--- src/rtl/ro_pair_counter.sv ---
// rtl/ro_pair_counter.sv - ring-oscillator pair edge counter producing one PUF response bit
// Enables both oscillators, counts their rising edges over a fixed clk window, compares.
module ro_pair_counter #(
    parameter int CNT_WIDTH = 16,
    parameter int WINDOW    = 1024,
    parameter int SETTLE    = 4
) (
    input  logic                 clk,
    input  logic                 rst,
    input  logic                 start,
    input  logic                 ro_a,
    input  logic                 ro_b,
    output logic                 ro_enable,
    output logic                 busy,
    output logic                 done,
    output logic [CNT_WIDTH-1:0] count_a,
    output logic [CNT_WIDTH-1:0] count_b,
    output logic                 response,
    output logic                 tie
);

    localparam int TMAX = (WINDOW > SETTLE) ? WINDOW : SETTLE;
    localparam int TW   = $clog2(TMAX) + 1;
    localparam logic [CNT_WIDTH-1:0] CNT_MAX = '1;

    typedef enum logic [1:0] {
        ST_IDLE,
        ST_SETTLE,
        ST_COUNT,
        ST_DONE
    } state_t;

    state_t state;
    state_t state_next;

    // bit 0 = first sync flop, bit 1 = second sync flop, bit 2 = history
    logic [2:0] sh_a;
    logic [2:0] sh_b;
    logic       edge_a;
    logic       edge_b;

    logic [TW-1:0]        timer;
    logic                 settle_end;
    logic                 window_end;
    logic [CNT_WIDTH-1:0] cnt_a;
    logic [CNT_WIDTH-1:0] cnt_b;
    logic [CNT_WIDTH-1:0] cnt_a_next;
    logic [CNT_WIDTH-1:0] cnt_b_next;

    assign edge_a     = sh_a[1] & ~sh_a[2];
    assign edge_b     = sh_b[1] & ~sh_b[2];
    assign settle_end = (timer == TW'(SETTLE - 1));
    assign window_end = (timer == TW'(WINDOW - 1));
    assign cnt_a_next = (edge_a && cnt_a != CNT_MAX) ? cnt_a + CNT_WIDTH'(1) : cnt_a;
    assign cnt_b_next = (edge_b && cnt_b != CNT_MAX) ? cnt_b + CNT_WIDTH'(1) : cnt_b;

    always_ff @(posedge clk or posedge rst) begin
        if (rst) begin
            state <= ST_IDLE;
        end else begin
            state <= state_next;
        end
    end

    // Control outputs decode straight from the state so reset drops ro_enable immediately.
    always_comb begin
        state_next = state;
        ro_enable  = 1'b0;
        busy       = 1'b1;
        done       = 1'b0;
        case (state)
            ST_IDLE: begin
                busy = 1'b0;
                if (start) begin
                    state_next = ST_SETTLE;
                end
            end
            ST_SETTLE: begin
                ro_enable = 1'b1;
                if (settle_end) begin
                    state_next = ST_COUNT;
                end
            end
            ST_COUNT: begin
                ro_enable = 1'b1;
                if (window_end) begin
                    state_next = ST_DONE;
                end
            end
            ST_DONE: begin
                done       = 1'b1;
                state_next = ST_IDLE;
            end
            default: state_next = ST_IDLE;
        endcase
    end

    always_ff @(posedge clk or posedge rst) begin
        if (rst) begin
            sh_a <= '0;
            sh_b <= '0;
        end else begin
            sh_a <= {sh_a[1:0], ro_a};
            sh_b <= {sh_b[1:0], ro_b};
        end
    end

    always_ff @(posedge clk or posedge rst) begin
        if (rst) begin
            timer    <= '0;
            cnt_a    <= '0;
            cnt_b    <= '0;
            count_a  <= '0;
            count_b  <= '0;
            response <= 1'b0;
            tie      <= 1'b0;
        end else begin
            if ((state == ST_SETTLE || state == ST_COUNT) && state_next == state) begin
                timer <= timer + TW'(1);
            end else begin
                timer <= '0;
            end

            if (state == ST_COUNT) begin
                cnt_a <= cnt_a_next;
                cnt_b <= cnt_b_next;
            end else begin
                cnt_a <= '0;
                cnt_b <= '0;
            end

            // Results load on the final window edge so they are already valid while done is high.
            if (state == ST_COUNT && window_end) begin
                count_a  <= cnt_a_next;
                count_b  <= cnt_b_next;
                response <= (cnt_a_next > cnt_b_next);
                tie      <= (cnt_a_next == cnt_b_next);
            end
        end
    end

endmodule

--- config.mk ---
export PLATFORM = asap7
export DESIGN_NAME = ro_pair_counter
export DESIGN_NICKNAME = d
export VERILOG_FILES = /design/src/rtl/ro_pair_counter.sv
export SDC_FILE = /design/constraint.sdc
export NUM_CORES = 1
export LEC_CHECK = 0
export ABC_AREA = 1
export BUFFER_PORTS_ARGS = -buffer_cell BUFx4_ASAP7_75t_R
export CORE_MARGIN = 2.5
export CORE_UTILIZATION = 60
export CORNER = BC
export DETAILED_ROUTE_END_ITERATION = 10
export GPL_TIMING_DRIVEN = 1
export PLACE_DENSITY = 0.81
export RECOVER_POWER = 25
export SYNTH_ARGS = -nofsm -noshare
export SYNTH_HDL_FRONTEND = slang
export SYNTH_SLANG_ARGS = --single-unit
--- constraint.sdc ---
# times in ps, capacitances in fF
create_clock -name clk -period 790 [get_ports clk]
set_input_delay 158 -clock clk [delete_from_list [all_inputs] [get_ports clk]]
set_output_delay 158 -clock clk [all_outputs]
set_load 1 [all_outputs]
==> Word level (Yosys, flattened, before mapping) <==
Index checks and enable logic that the tools add are counted.
{ "word_totals": {"register_bits": 85, "out_inout_bits": 37} }
{ "op_classes": {"addsub": 3, "order_cmp": 1, "eq_ne": 9, "n_mux": 12, "bitwise_logic": 4, "reduce_logical": 7} }
{ "ops": {"columns": ["operator", "count"], "rows": [
  ["16-bit two-way mux", 4],
  ["16-bit by 1-bit adder with 16-bit output (second input constant)", 2],
  ["16-bit != test (second input constant)", 2],
  ["16-bit == test", 1],
  ["16-bit > comparator", 1],
  ["11-bit by 1-bit adder with 11-bit output (second input constant)", 1],
  ["11-bit by 10-bit == test with 1-bit output (second input constant)", 1],
  ["11-bit by 2-bit == test with 1-bit output (second input constant)", 1],
  ["11-bit two-way mux", 1],
  ["2-bit case mux with 4 select lines", 1],
  ["2-bit two-way mux", 3],
  ["2-bit == test (second input constant)", 2],
  ["1-bit logical AND", 4],
  ["1-bit two-way mux", 3],
  ["1-bit bitwise AND", 2],
  ["2-bit by 1-bit == test with 1-bit output (second input constant)", 1],
  ["2-bit == test", 1],
  ["2-bit logical NOT", 1],
  ["1-bit NOT", 2],
  ["2-bit OR reduction", 1],
  ["1-bit logical OR", 1]
]} }

==> Depth between registers and ports, before layout <==
Gate-level depths: netlist (run 1).
{ "logic_depth": {"word_depth": 6, "mapped_depth": 17, "ltp_nobuf": 16} }

==> Worst setup path after synthesis (run 1) <==
No wires, ideal clock.
{ "synth_timing": {"path_kind": "reg-to-output", "startpoint": "reg state[0]", "endpoint": "out ro_enable", "arrival_ps": 161.3, "required_time_ps": 632.0, "slack_ps": 470.7, "stages_incl_launch_ff": 6, "cell_sequence": "DFFASRHQNx1 INVx1 NOR2x1 INVx1 BUFx2 NAND2x1"} }
{ "synth_between": {"elab_chain_cells": 3, "elab_cells_between_ends": 4} }
{ "synth_lines": {"columns": ["element", "line", "source"], "rows": [
  ["start, declared", "33", "state_t state;"],
  ["start signal, assigned", "61", "state <= state_next;"],
  ["2-bit by 1-bit == test with 1-bit output or 2-bit == test (tied branches)", "71", "case (state)"],
  ["2-bit OR reduction (no source line) (*)", null, null],
  ["1-bit two-way mux (*)", "71", null],
  ["end, declared", "13", "output logic ro_enable,"]
]} }
Every way passes the cells marked *; elsewhere a longest branch is shown, timed or not.

==> Worst setup path in the final report (run 1) <==
Same ends and word-level chain as after synthesis.

==> impl_metrics.json, run 1 <==
{
  "status": "completed",
  "synthesis.area_um2": 82.8,
  "design_power_total_mw": 0.365,
  "grt_pass1_wl_um": 2420,
  "layout_common_cells": "NOR2x1, INVx1, NAND2x1, DFFASRHQNx1, TIEHIx1",
  "synth_warnings": 1,
  "place_inst": 826,
  "wl_um": 1510,
  "critPathCaptureType": "output port",
  "critPathRequiredTime_ps": 632,
  "hold_start": "sh_a[0]",
  "grt_pass1_vias": 4960,
  "power.switching_mw": 0.156,
  "viasPerCell": 6.31,
  "clock-sinks": 85,
  "drtIter0Drc": 97,
  "period_share_pct": 63.7,
  "r2r_setup_slack_ps": 385,
  "rsz0062_at_grt": "false",
  "syn_to_final_growth_pct": 12.7,
  "die_w_um": 16.7,
  "yosysSeqAreaShare_pct": 38.9,
  "synth_cell_types": 27,
  "timing.rr.end": "response",
  "boundaryPins": 42,
  "path_clk_slew_ps": 20,
  "hold_end": "sh_a[1]",
  "cts_tree": "done",
  "power_switching_share_pct": 42.8,
  "pre_cts_ws_ps": 346,
  "fill_cells": 715,
  "cts_setup_buffers": 0,
  "clock-skew-final_ps": 3.83,
  "fmax_ghz": 1.99,
  "die_h_um": 16.7,
  "start_kind": "register",
  "grt_max_degree": 55,
  "detail-route-antenna-nets": 0,
  "finalCriticalPeriod_ps": 503,
  "drv_cap": 0,
  "gp_congestion": 0.561,
  "layout_setup_ws_ps": 287,
  "ys_ff_latch": 85,
  "mostFrequentLayoutCell": "NOR2x1",
  "pwr_density_cell_nw_per_um2": 3910,
  "slew_headroom_pct": 19.9,
  "syn_area_per_cell_um2": 0.130,
  "netlist_instances": 635,
  "postLayoutCoreUtil_pct": 70.6,
  "power_frac_seq_pct": 36.0,
  "synth_flop_cell": "DFFASRHQNx1",
  "layout.nets": 758,
  "cts_buffers": 9,
  "worst_pin_slew_ps": 256,
  "final-hold-violation-count": 0,
  "setup_viol": 0,
  "rr_worst_depth": 12,
  "worstSetupPathType": "register to output port",
  "clock_latency_ps": 49,
  "layout-drive-gt1-share_pct": 19.9,
  "maxSlewViolCount": 0,
  "hpwl_um": 1200,
  "track_usage_pct": 6.64,
  "arrival_ps": 345,
  "die_area_um2": 280,
  "drc": 0,
  "ir_drop_mv": 1.34,
  "multi_input_area_um2": 44.4,
  "start_util_pct": 62.6,
  "fin_cells": 841,
  "cts.path.max_buffers": 2,
  "crit_path_start": "state[0]",
  "holdPathStages": 1,
  "vias": 5305,
  "num_antenna_cells": 0,
  "cts-htree-levels": 3,
  "placementRows": 42,
  "wl_per_cell_um": 1.79,
  "regArea_um2": 32.2,
  "clkPwrFrac_pct": 25.9,
  "root_buffer": "BUFx4",
  "first_pass_iters": 5,
  "ys_async_sr_fraction_pct": 100,
  "io_buffers": 41,
  "hp-class": "register to register",
  "r2r-start": "timer[0]",
  "coreArea_um2": 132,
  "grt_overflow": 0,
  "intPower_mw": 0.209,
  "post_cts_resized": 0,
  "worstPathMaxFanout": 37,
  "fin_tns_setup_ps": 0,
  "combPwrFrac_pct": 38.1,
  "cellLeakagePower_nw": 50.1,
  "holdBufCountCts": 0
}
registers in the layout, indices dropped and copies added (netlist names):
| name | cells |
|---|---|
| cnt_a | 16 |
| sh_a | 3 |
| cnt_b | 16 |
| sh_b | 3 |
| response | 1 |
| count_a | 16 |
| state | 2 |
| tie | 1 |
| timer | 11 |
| count_b | 16 |
metrics by stage:
step                      cell area, µm²  hold slack (ps)
after global routing                93.4             32.1
after global placement              91.4             31.0
after CTS                           93.4             31.3
final                               93.4             31.2
after floorplan                     86.5             30.8
after detailed placement            91.7             31.2
cell type report:
type	instances	share of cell area (%)
flip-flops and latches	85	34.5
inverters	98	4.59
repair buffers	43	4.86
tie cells	85	3.98
clock buffers	10	1.17
multi-input cells	431	47.6
well taps	84	2.62
clock inverters	5	0.672
worst max-delay path: stages (launching register included):
cell	delay [ps]
DFFASRHQNx1	55
INVx1	11
NOR2x1	80
INVx1	92
NAND2x1	28
BUFx4	23
power groups by stage:
stage	Sequential [mW]	Combinational, mW	Clock (mW)
after floorplan	0.132	0.129	0
after global placement	0.134	0.138	0
after detailed placement	0.135	0.140	0
after CTS	0.131	0.141	0.0961
after global routing	0.132	0.147	0.101
final	0.131	0.139	0.0945
worst max-delay path by stage:
| stage | to | slack (ps) | depth (start not counted) |
|---|---|---|---|
| floorplan | ro_enable | 471 | 5 |
| global placement | ro_enable | 350 | 5 |
| detailed placement | ro_enable | 346 | 5 |
| CTS | ro_enable | 290 | 5 |
| global route | ro_enable | 272 | 5 |
| finish | ro_enable | 287 | 5 |
synthesized netlist by cell type (all sizes together) (3+ instances only):
cell / n / share of area [%]
OR2: 3 / 0.32
NAND3: 6 / 1.2
XNOR2: 11 / 2.1
AOI21: 27 / 3.8
NOR2: 111 / 12
NOR3: 6 / 1.2
AO21: 36 / 3.8
DFFASRHQN: 85 / 39
BUF: 20 / 2.1
AND2: 32 / 3.4
OAI21: 28 / 3.9
XOR2: 33 / 6.4
INV: 98 / 5.2
AND3: 26 / 2.7
NAND2: 102 / 11
logic make-up after synthesis:
family                    share of synthesized area (%)
AOI/OAI and AO/OA                                  12.5
xor gates and xnor gates                           8.52
buffers and inverters                              7.31
DFF                                                38.9
other                                            0.0528
and+or+nand+nor                                    32.7
routing by layer:
| layer | wire, µm | GRT usage, % |
|---|---|---|
| M7 | 0 | 0 |
| M6 | 0 | 0 |
| M5 | 30 | 1.50 |
| M4 | 136 | 2.67 |
| M3 | 804 | 14.5 |
| M2 | 534 | 13.4 |
Note: power is estimated with default switching activity, not from simulation.
==> run 2, diff against run 1 <==
--- a/config.mk
+++ b/config.mk
@@ -5,14 +5,14 @@
 export SDC_FILE = /design/constraint.sdc
 export NUM_CORES = 1
 export LEC_CHECK = 0
-export ABC_AREA = 1
+export ABC_AREA = 0
 export BUFFER_PORTS_ARGS = -buffer_cell BUFx4_ASAP7_75t_R
 export CORE_MARGIN = 2.5
 export CORE_UTILIZATION = 60
 export CORNER = BC
 export DETAILED_ROUTE_END_ITERATION = 10
 export GPL_TIMING_DRIVEN = 1
-export PLACE_DENSITY = 0.81
+export PLACE_DENSITY = 0.82
 export RECOVER_POWER = 25
 export SYNTH_ARGS = -nofsm -noshare
 export SYNTH_HDL_FRONTEND = slang
==> constraint.sdc (replaced) <==
# times in ps, capacitances in fF
create_clock -name clk -period 467 [get_ports clk]
set_input_delay 93.4 -clock clk [delete_from_list [all_inputs] [get_ports clk]]
set_output_delay 93.4 -clock clk [all_outputs]
set_load 1 [all_outputs]
==> run 2 against run 1 <==
Worst setup slack got worse by 160 ps. Non-clock buffer count is the same. The run now ends with capacitance limit, slew limit unresolved. Core utilization grew 0.49 points. Wire length shrank 13%. Count of clock-buffer cells in the layout increased by 1. Combinational power shrank 42%. Total power up 19%. Largest cell class unchanged. Die area fell by 12%. Critical endpoint is now response. Critical path depth up 4. First-iteration DRC count is 23% higher. Area after synthesis is 17% lower. Clock power rose by 78%.
==> impl_metrics.json, run 2 <==
{
  "status": "finished, violations left",
  "violations": "capacitance limit, slew limit",
  "ys_async_sr_fraction_pct": 100,
  "layout.nets": 605,
  "num_antenna_cells": 0,
  "placementRows": 39,
  "syn_to_final_growth_pct": 15.8,
  "wl_m3_um": 668,
  "io_buffers": 41,
  "synth_cell_types": 34,
  "layout_common_cells": "DFFASRHQNx1, TIEHIx1, AND2x2, INVx1, BUFx4",
  "synth_commonest_cells": "DFFASRHQNx1, AND2x2, INVx1",
  "pre_cts_ws_ps": 133,
  "syn_area_per_cell_um2": 0.145,
  "pwr_density_cell_nw_per_um2": 5420,
  "fin_cells": 683,
  "cts.path.max_buffers": 2,
  "drtIter0Drc": 119,
  "synth_area_leaders": "DFFASRHQNx1, AND2x2, AO21x1",
  "layout_setup_ws_ps": 130,
  "coreArea_um2": 113,
  "hp-class": "register to register",
  "gp_congestion": 0.579,
  "die_w_um": 15.7,
  "die_area_um2": 248,
  "place_inst": 667,
  "drc": 0,
  "viasPerCell": 6.84,
  "vias": 4670,
  "critPathCaptureType": "register",
  "yosys.area.top_type": "DFFASRHQNx1",
  "cts_setup_buffers": 0,
  "cts-htree-levels": 3,
  "r2r_setup_slack_ps": 130,
  "design_power_total_mw": 0.434,
  "slew_headroom_pct": -9.15,
  "cts_buffers": 9,
  "period_share_pct": 72.2,
  "root_buffer": "BUFx4",
  "wl_m4_um": 150,
  "ir_drop_mv": 3.12,
  "path_clk_slew_ps": 19,
  "boundaryPins": 42,
  "synth_warnings": 1,
  "detail-route-antenna-nets": 0,
  "critPathRequiredTime_ps": 503,
  "die_h_um": 15.7,
  "cts_tree": "done",
  "finalCriticalPeriod_ps": 337,
  "maxSlewViolCount": 58,
  "post-synth-top-area-fraction_pct": 46.6,
  "postLayoutCoreUtil_pct": 71.1,
  "cellLeakagePower_nw": 41.9,
  "arrival_ps": 373,
  "ys_ff_latch": 85,
  "final-hold-violation-count": 0,
  "clock_latency_ps": 49,
  "fmax_ghz": 2.97,
  "start_util_pct": 61.4,
  "drv_cap": 1,
  "track_usage_pct": 6.64,
  "grt_max_degree": 58,
  "clock-sinks": 85,
  "synthesis.area_um2": 69.1,
  "start_kind": "register",
  "yosysSeqAreaShare_pct": 46.6,
  "layout-drive-gt1-share_pct": 32.6,
  "wl_m2_um": 455,
  "yosysMostFrequentCell": "DFFASRHQNx1",
  "worst_pin_slew_ps": 349,
  "worstPathMaxFanout": 8,
  "first_pass_iters": 4,
  "setup_viol": 0,
  "hpwl_um": 999,
  "wl_um": 1310,
  "synth_flop_cell": "DFFASRHQNx1",
  "worstSetupPathType": "register to register",
  "netlist_instances": 477,
  "grt_pass1_vias": 4385,
  "rsz0062_at_grt": "false",
  "fin_tns_setup_ps": 0,
  "grt_overflow": 0,
  "holdBufCountCts": 0,
  "clock-skew-final_ps": 3.44,
  "post_cts_resized": 0,
  "wl_per_cell_um": 1.92,
  "grt_pass1_wl_um": 2150
}
-- run 2: changes by cell type in the layout (fill, tap and decap cells not counted), moves of 12 or more --
cell / change
OR2x2: +15
NAND2x1: -80
AOI21x1: -22
OR4x1: +12
NOR2x1: -83
OR3x1: +30
AND2x2: +26
XOR2x2: -21
INVx1: -42
OAI21x1: -19
-- run 2: power by group --
part / internal, mW / switching, mW
combinational: 0.0354 / 0.0451
sequential: 0.170 / 0.0155
clock: 0.0716 / 0.0964
total: 0.277 / 0.157
-- run 2: cell type report --
class / count / area [µm²]
flip-flops and latches: 85 / 32.2
tie cells: 85 / 3.72
well taps: 78 / 2.27
multi-input cells: 320 / 33.3
fillers: 599 / 32.6
clock inverters: 5 / 0.408
inverters: 56 / 2.45
repair buffers: 43 / 4.36
clock buffers: 11 / 1.27
-- run 2: final timing paths --
path,endpoint,cells past startpoint,startpoint
max in group asynchronous,count_b[9],3,rst
min in group asynchronous,cnt_a[12],2,rst
setup / recovery,response,9,cnt_b[3]
hold / removal,sh_b[1],1,sh_b[0]
hold reg to reg,sh_b[1],1,sh_b[0]
setup reg to reg,response,9,cnt_b[3]
-- run 2: per-layer routing --
| metal | GRT usage (%) | share of wire [%] | up-vias |
|---|---|---|---|
| M5 | 1.79 | 3.0 | 2 |
| M2 | 14.2 | 35 | 2622 |
| M7 | 0 | 0 | - |
| M4 | 2.81 | 11 | 35 |
| M1 | - | - | 1764 |
| M3 | 13.6 | 51 | 247 |
| M6 | 0 | 0 | 0 |
-- run 2: metrics by stage --
stage	cell area [µm²]	hold WS (ps)
after floorplan	72.8	30.8
after CTS	80.0	31.2
final	80.0	31.4
after global routing	80.0	32.8
after detailed placement	78.4	31.2
after global placement	78.4	31.1
-- run 2: kinds of logic after synthesis --
logic type	synth area share (%)
and+or+nand+nor	27.1
DFF	46.6
AOI/OAI and AO/OA	13.1
buffers and inverters	5.13
xor gates and xnor gates	7.21
adders and majority gates	0.759
other	0.0633
-- run 2: critical path: stages (launching register included) --
cell and delay (ps):
DFFASRHQNx1 57, OR5x2 50, OR4x2 42, OR4x2 34, XNOR2x2 26, XOR2x2 26, AND4x1 25, AND4x2 29
OA211x2 20, OA21x2 15
==> run 3, diff against run 2 <==
==> constraint.sdc (replaced) <==
# times in ps, capacitances in fF
create_clock -name clk -period 350 [get_ports clk]
set_input_delay 70 -clock clk [delete_from_list [all_inputs] [get_ports clk]]
set_output_delay 70 -clock clk [all_outputs]
set_load 1 [all_outputs]
==> run 3 against run 2 <==
The flow now finishes without violations. Die area unchanged. Flip-flop and latch count did not move. Non-clock buffer count rose by 6. Worst hold slack worse by 7.2 ps. Total power increased by 39%. Global-route usage grew 0.099 points. Critical path type unchanged. Largest cell class unchanged.
==> impl_metrics.json, run 3 (synthesis gave the netlist of run 2 again) <==
{
  "status": "completed",
  "cts.path.max_buffers": 2,
  "path_clk_slew_ps": 19,
  "holdBufCountCts": 0,
  "grt_overflow": 0,
  "ir_drop_mv": 2.63,
  "pre_cts_ws_ps": 35.6,
  "grt_max_degree": 46,
  "wl_um": 1350,
  "worst_pin_slew_ps": 250,
  "num_antenna_cells": 0,
  "worstPathMaxFanout": 6,
  "fmax_ghz": 3.14,
  "coreArea_um2": 113,
  "wl_m4_um": 169,
  "wl_per_cell_um": 1.96,
  "placed_area_um2": 79.0,
  "grt_pass1_vias": 4355,
  "crit_end": "response",
  "maxSlewViolCount": 0,
  "cts_buffers": 9,
  "boundaryPins": 42,
  "cellLeakagePower_nw": 43.2,
  "fin_tns_setup_ps": 0,
  "wl_m3_um": 676,
  "cts_setup_buffers": 0,
  "clock_latency_ps": 48,
  "final-hold-violation-count": 0,
  "track_usage_pct": 6.74,
  "postLayoutCellArea_um2": 80.8,
  "r2r_setup_slack_ps": 31,
  "syn_to_final_growth_pct": 16.8,
  "placementRows": 39,
  "critPathCaptureType": "register",
  "viasPerCell": 7.02,
  "finalCriticalPeriod_ps": 319,
  "grt_pass1_wl_um": 2170,
  "pwr_density_cell_nw_per_um2": 7480,
  "vias": 4828,
  "layout-drive-gt1-share_pct": 33.1,
  "fill_cells": 580,
  "start_kind": "register",
  "post_cts_resized": 0,
  "layout_common_cells": "DFFASRHQNx1, TIEHIx1, AND2x2, INVx1, BUFx4",
  "io_buffers": 41,
  "clock-skew-final_ps": 3.49,
  "design_power_total_mw": 0.604,
  "layout_setup_ws_ps": 31.0,
  "postLayoutCoreUtil_pct": 71.7,
  "power_frac_seq_pct": 41.1,
  "slew_headroom_pct": 21.8,
  "crit_path_start": "cnt_b[4]",
  "gp_congestion": 0.594,
  "start_util_pct": 61.4,
  "cts-htree-levels": 3,
  "detail-route-antenna-nets": 0,
  "power.switching_mw": 0.204,
  "worstSetupPathType": "register to register",
  "rr_worst_depth": 9,
  "hpwl_um": 1020,
  "die_h_um": 15.7,
  "intPower_mw": 0.400,
  "die_w_um": 15.7,
  "clock-sinks": 85,
  "clkPwrFrac_pct": 41.2,
  "layout.nets": 611,
  "drc": 0,
  "combPwrFrac_pct": 17.7,
  "setup_viol": 0,
  "die_area_um2": 248,
  "wl_m2_um": 461,
  "power_switching_share_pct": 33.8,
  "root_buffer": "BUFx4",
  "arrival_ps": 354,
  "first_pass_iters": 4,
  "cts_tree": "done",
  "period_share_pct": 91.1,
  "timing.rr.end": "response",
  "r2r-start": "cnt_b[4]",
  "hp-class": "input pin to register",
  "drv_cap": 0,
  "rsz0062_at_grt": "false",
  "critPathRequiredTime_ps": 385,
  "drtIter0Drc": 124
}
run 3: cell count changes in the layout (fill, tap and decap cells not counted), sizes merged:
cell | previous run | this run
BUF | 54 | 62
INV | 61 | 58
run 3: how the worst min path moves through the flow:
stage | start | end | cells past startpoint
6_report | ro_b | sh_b[0] | 1
4_1_cts | ro_a | sh_a[0] | 1
2_1_floorplan | sh_a[0] | sh_a[1] | 1
3_5_place_dp | sh_b[0] | sh_b[1] | 1
3_3_place_gp | sh_b[0] | sh_b[1] | 1
5_1_grt | ro_a | sh_a[0] | 1
run 3: layout make-up:
type / instances / area [µm²] / share of cell area, %
Clock buffer: 13 / 1.69 / 2.09
Inverter: 56 / 2.45 / 3.03
Tap cell: 78 / 2.27 / 2.82
Sequential cell: 85 / 32.2 / 39.9
Timing Repair Buffer: 49 / 4.93 / 6.10
Tie cell: 85 / 3.72 / 4.60
Clock inverter: 2 / 0.160 / 0.199
Multi-Input combinational cell: 320 / 33.3 / 41.3
run 3: power by group through the flow:
stage	clock network (mW)	registers (mW)	logic (mW)
final	0.249	0.248	0.107
after global routing	0.262	0.249	0.112
after CTS	0.251	0.248	0.106
after detailed placement	0	0.254	0.106
after global placement	0	0.254	0.105
after floorplan	0	0.247	0.0950
run 3: worst max-delay path: stages, from the launching register on:
cell         delay (ps)
DFFASRHQNx1          47
OR5x2                40
OR4x2                41
OR4x2                34
XNOR2x2              26
XOR2x2               26
AND4x1               25
AND4x2               30
OA211x2              20
OA21x2               15
run 3: stage by stage:
step | instances | hold slack (ps)
2_1_floorplan | 561 | 30.8
3_3_place_gp | 673 | 31.0
3_5_place_dp | 673 | 32.1
4_1_cts | 688 | 23.1
5_1_grt | 688 | 21.0
6_report | 688 | 24.1
run 3: routing by layer:
layer / share of wire [%] / track usage, %
M6: 0 / 0
M7: 0 / 0
M5: 3.2 / 2.21
M3: 50 / 13.4
M4: 13 / 2.25
M2: 34 / 15.0
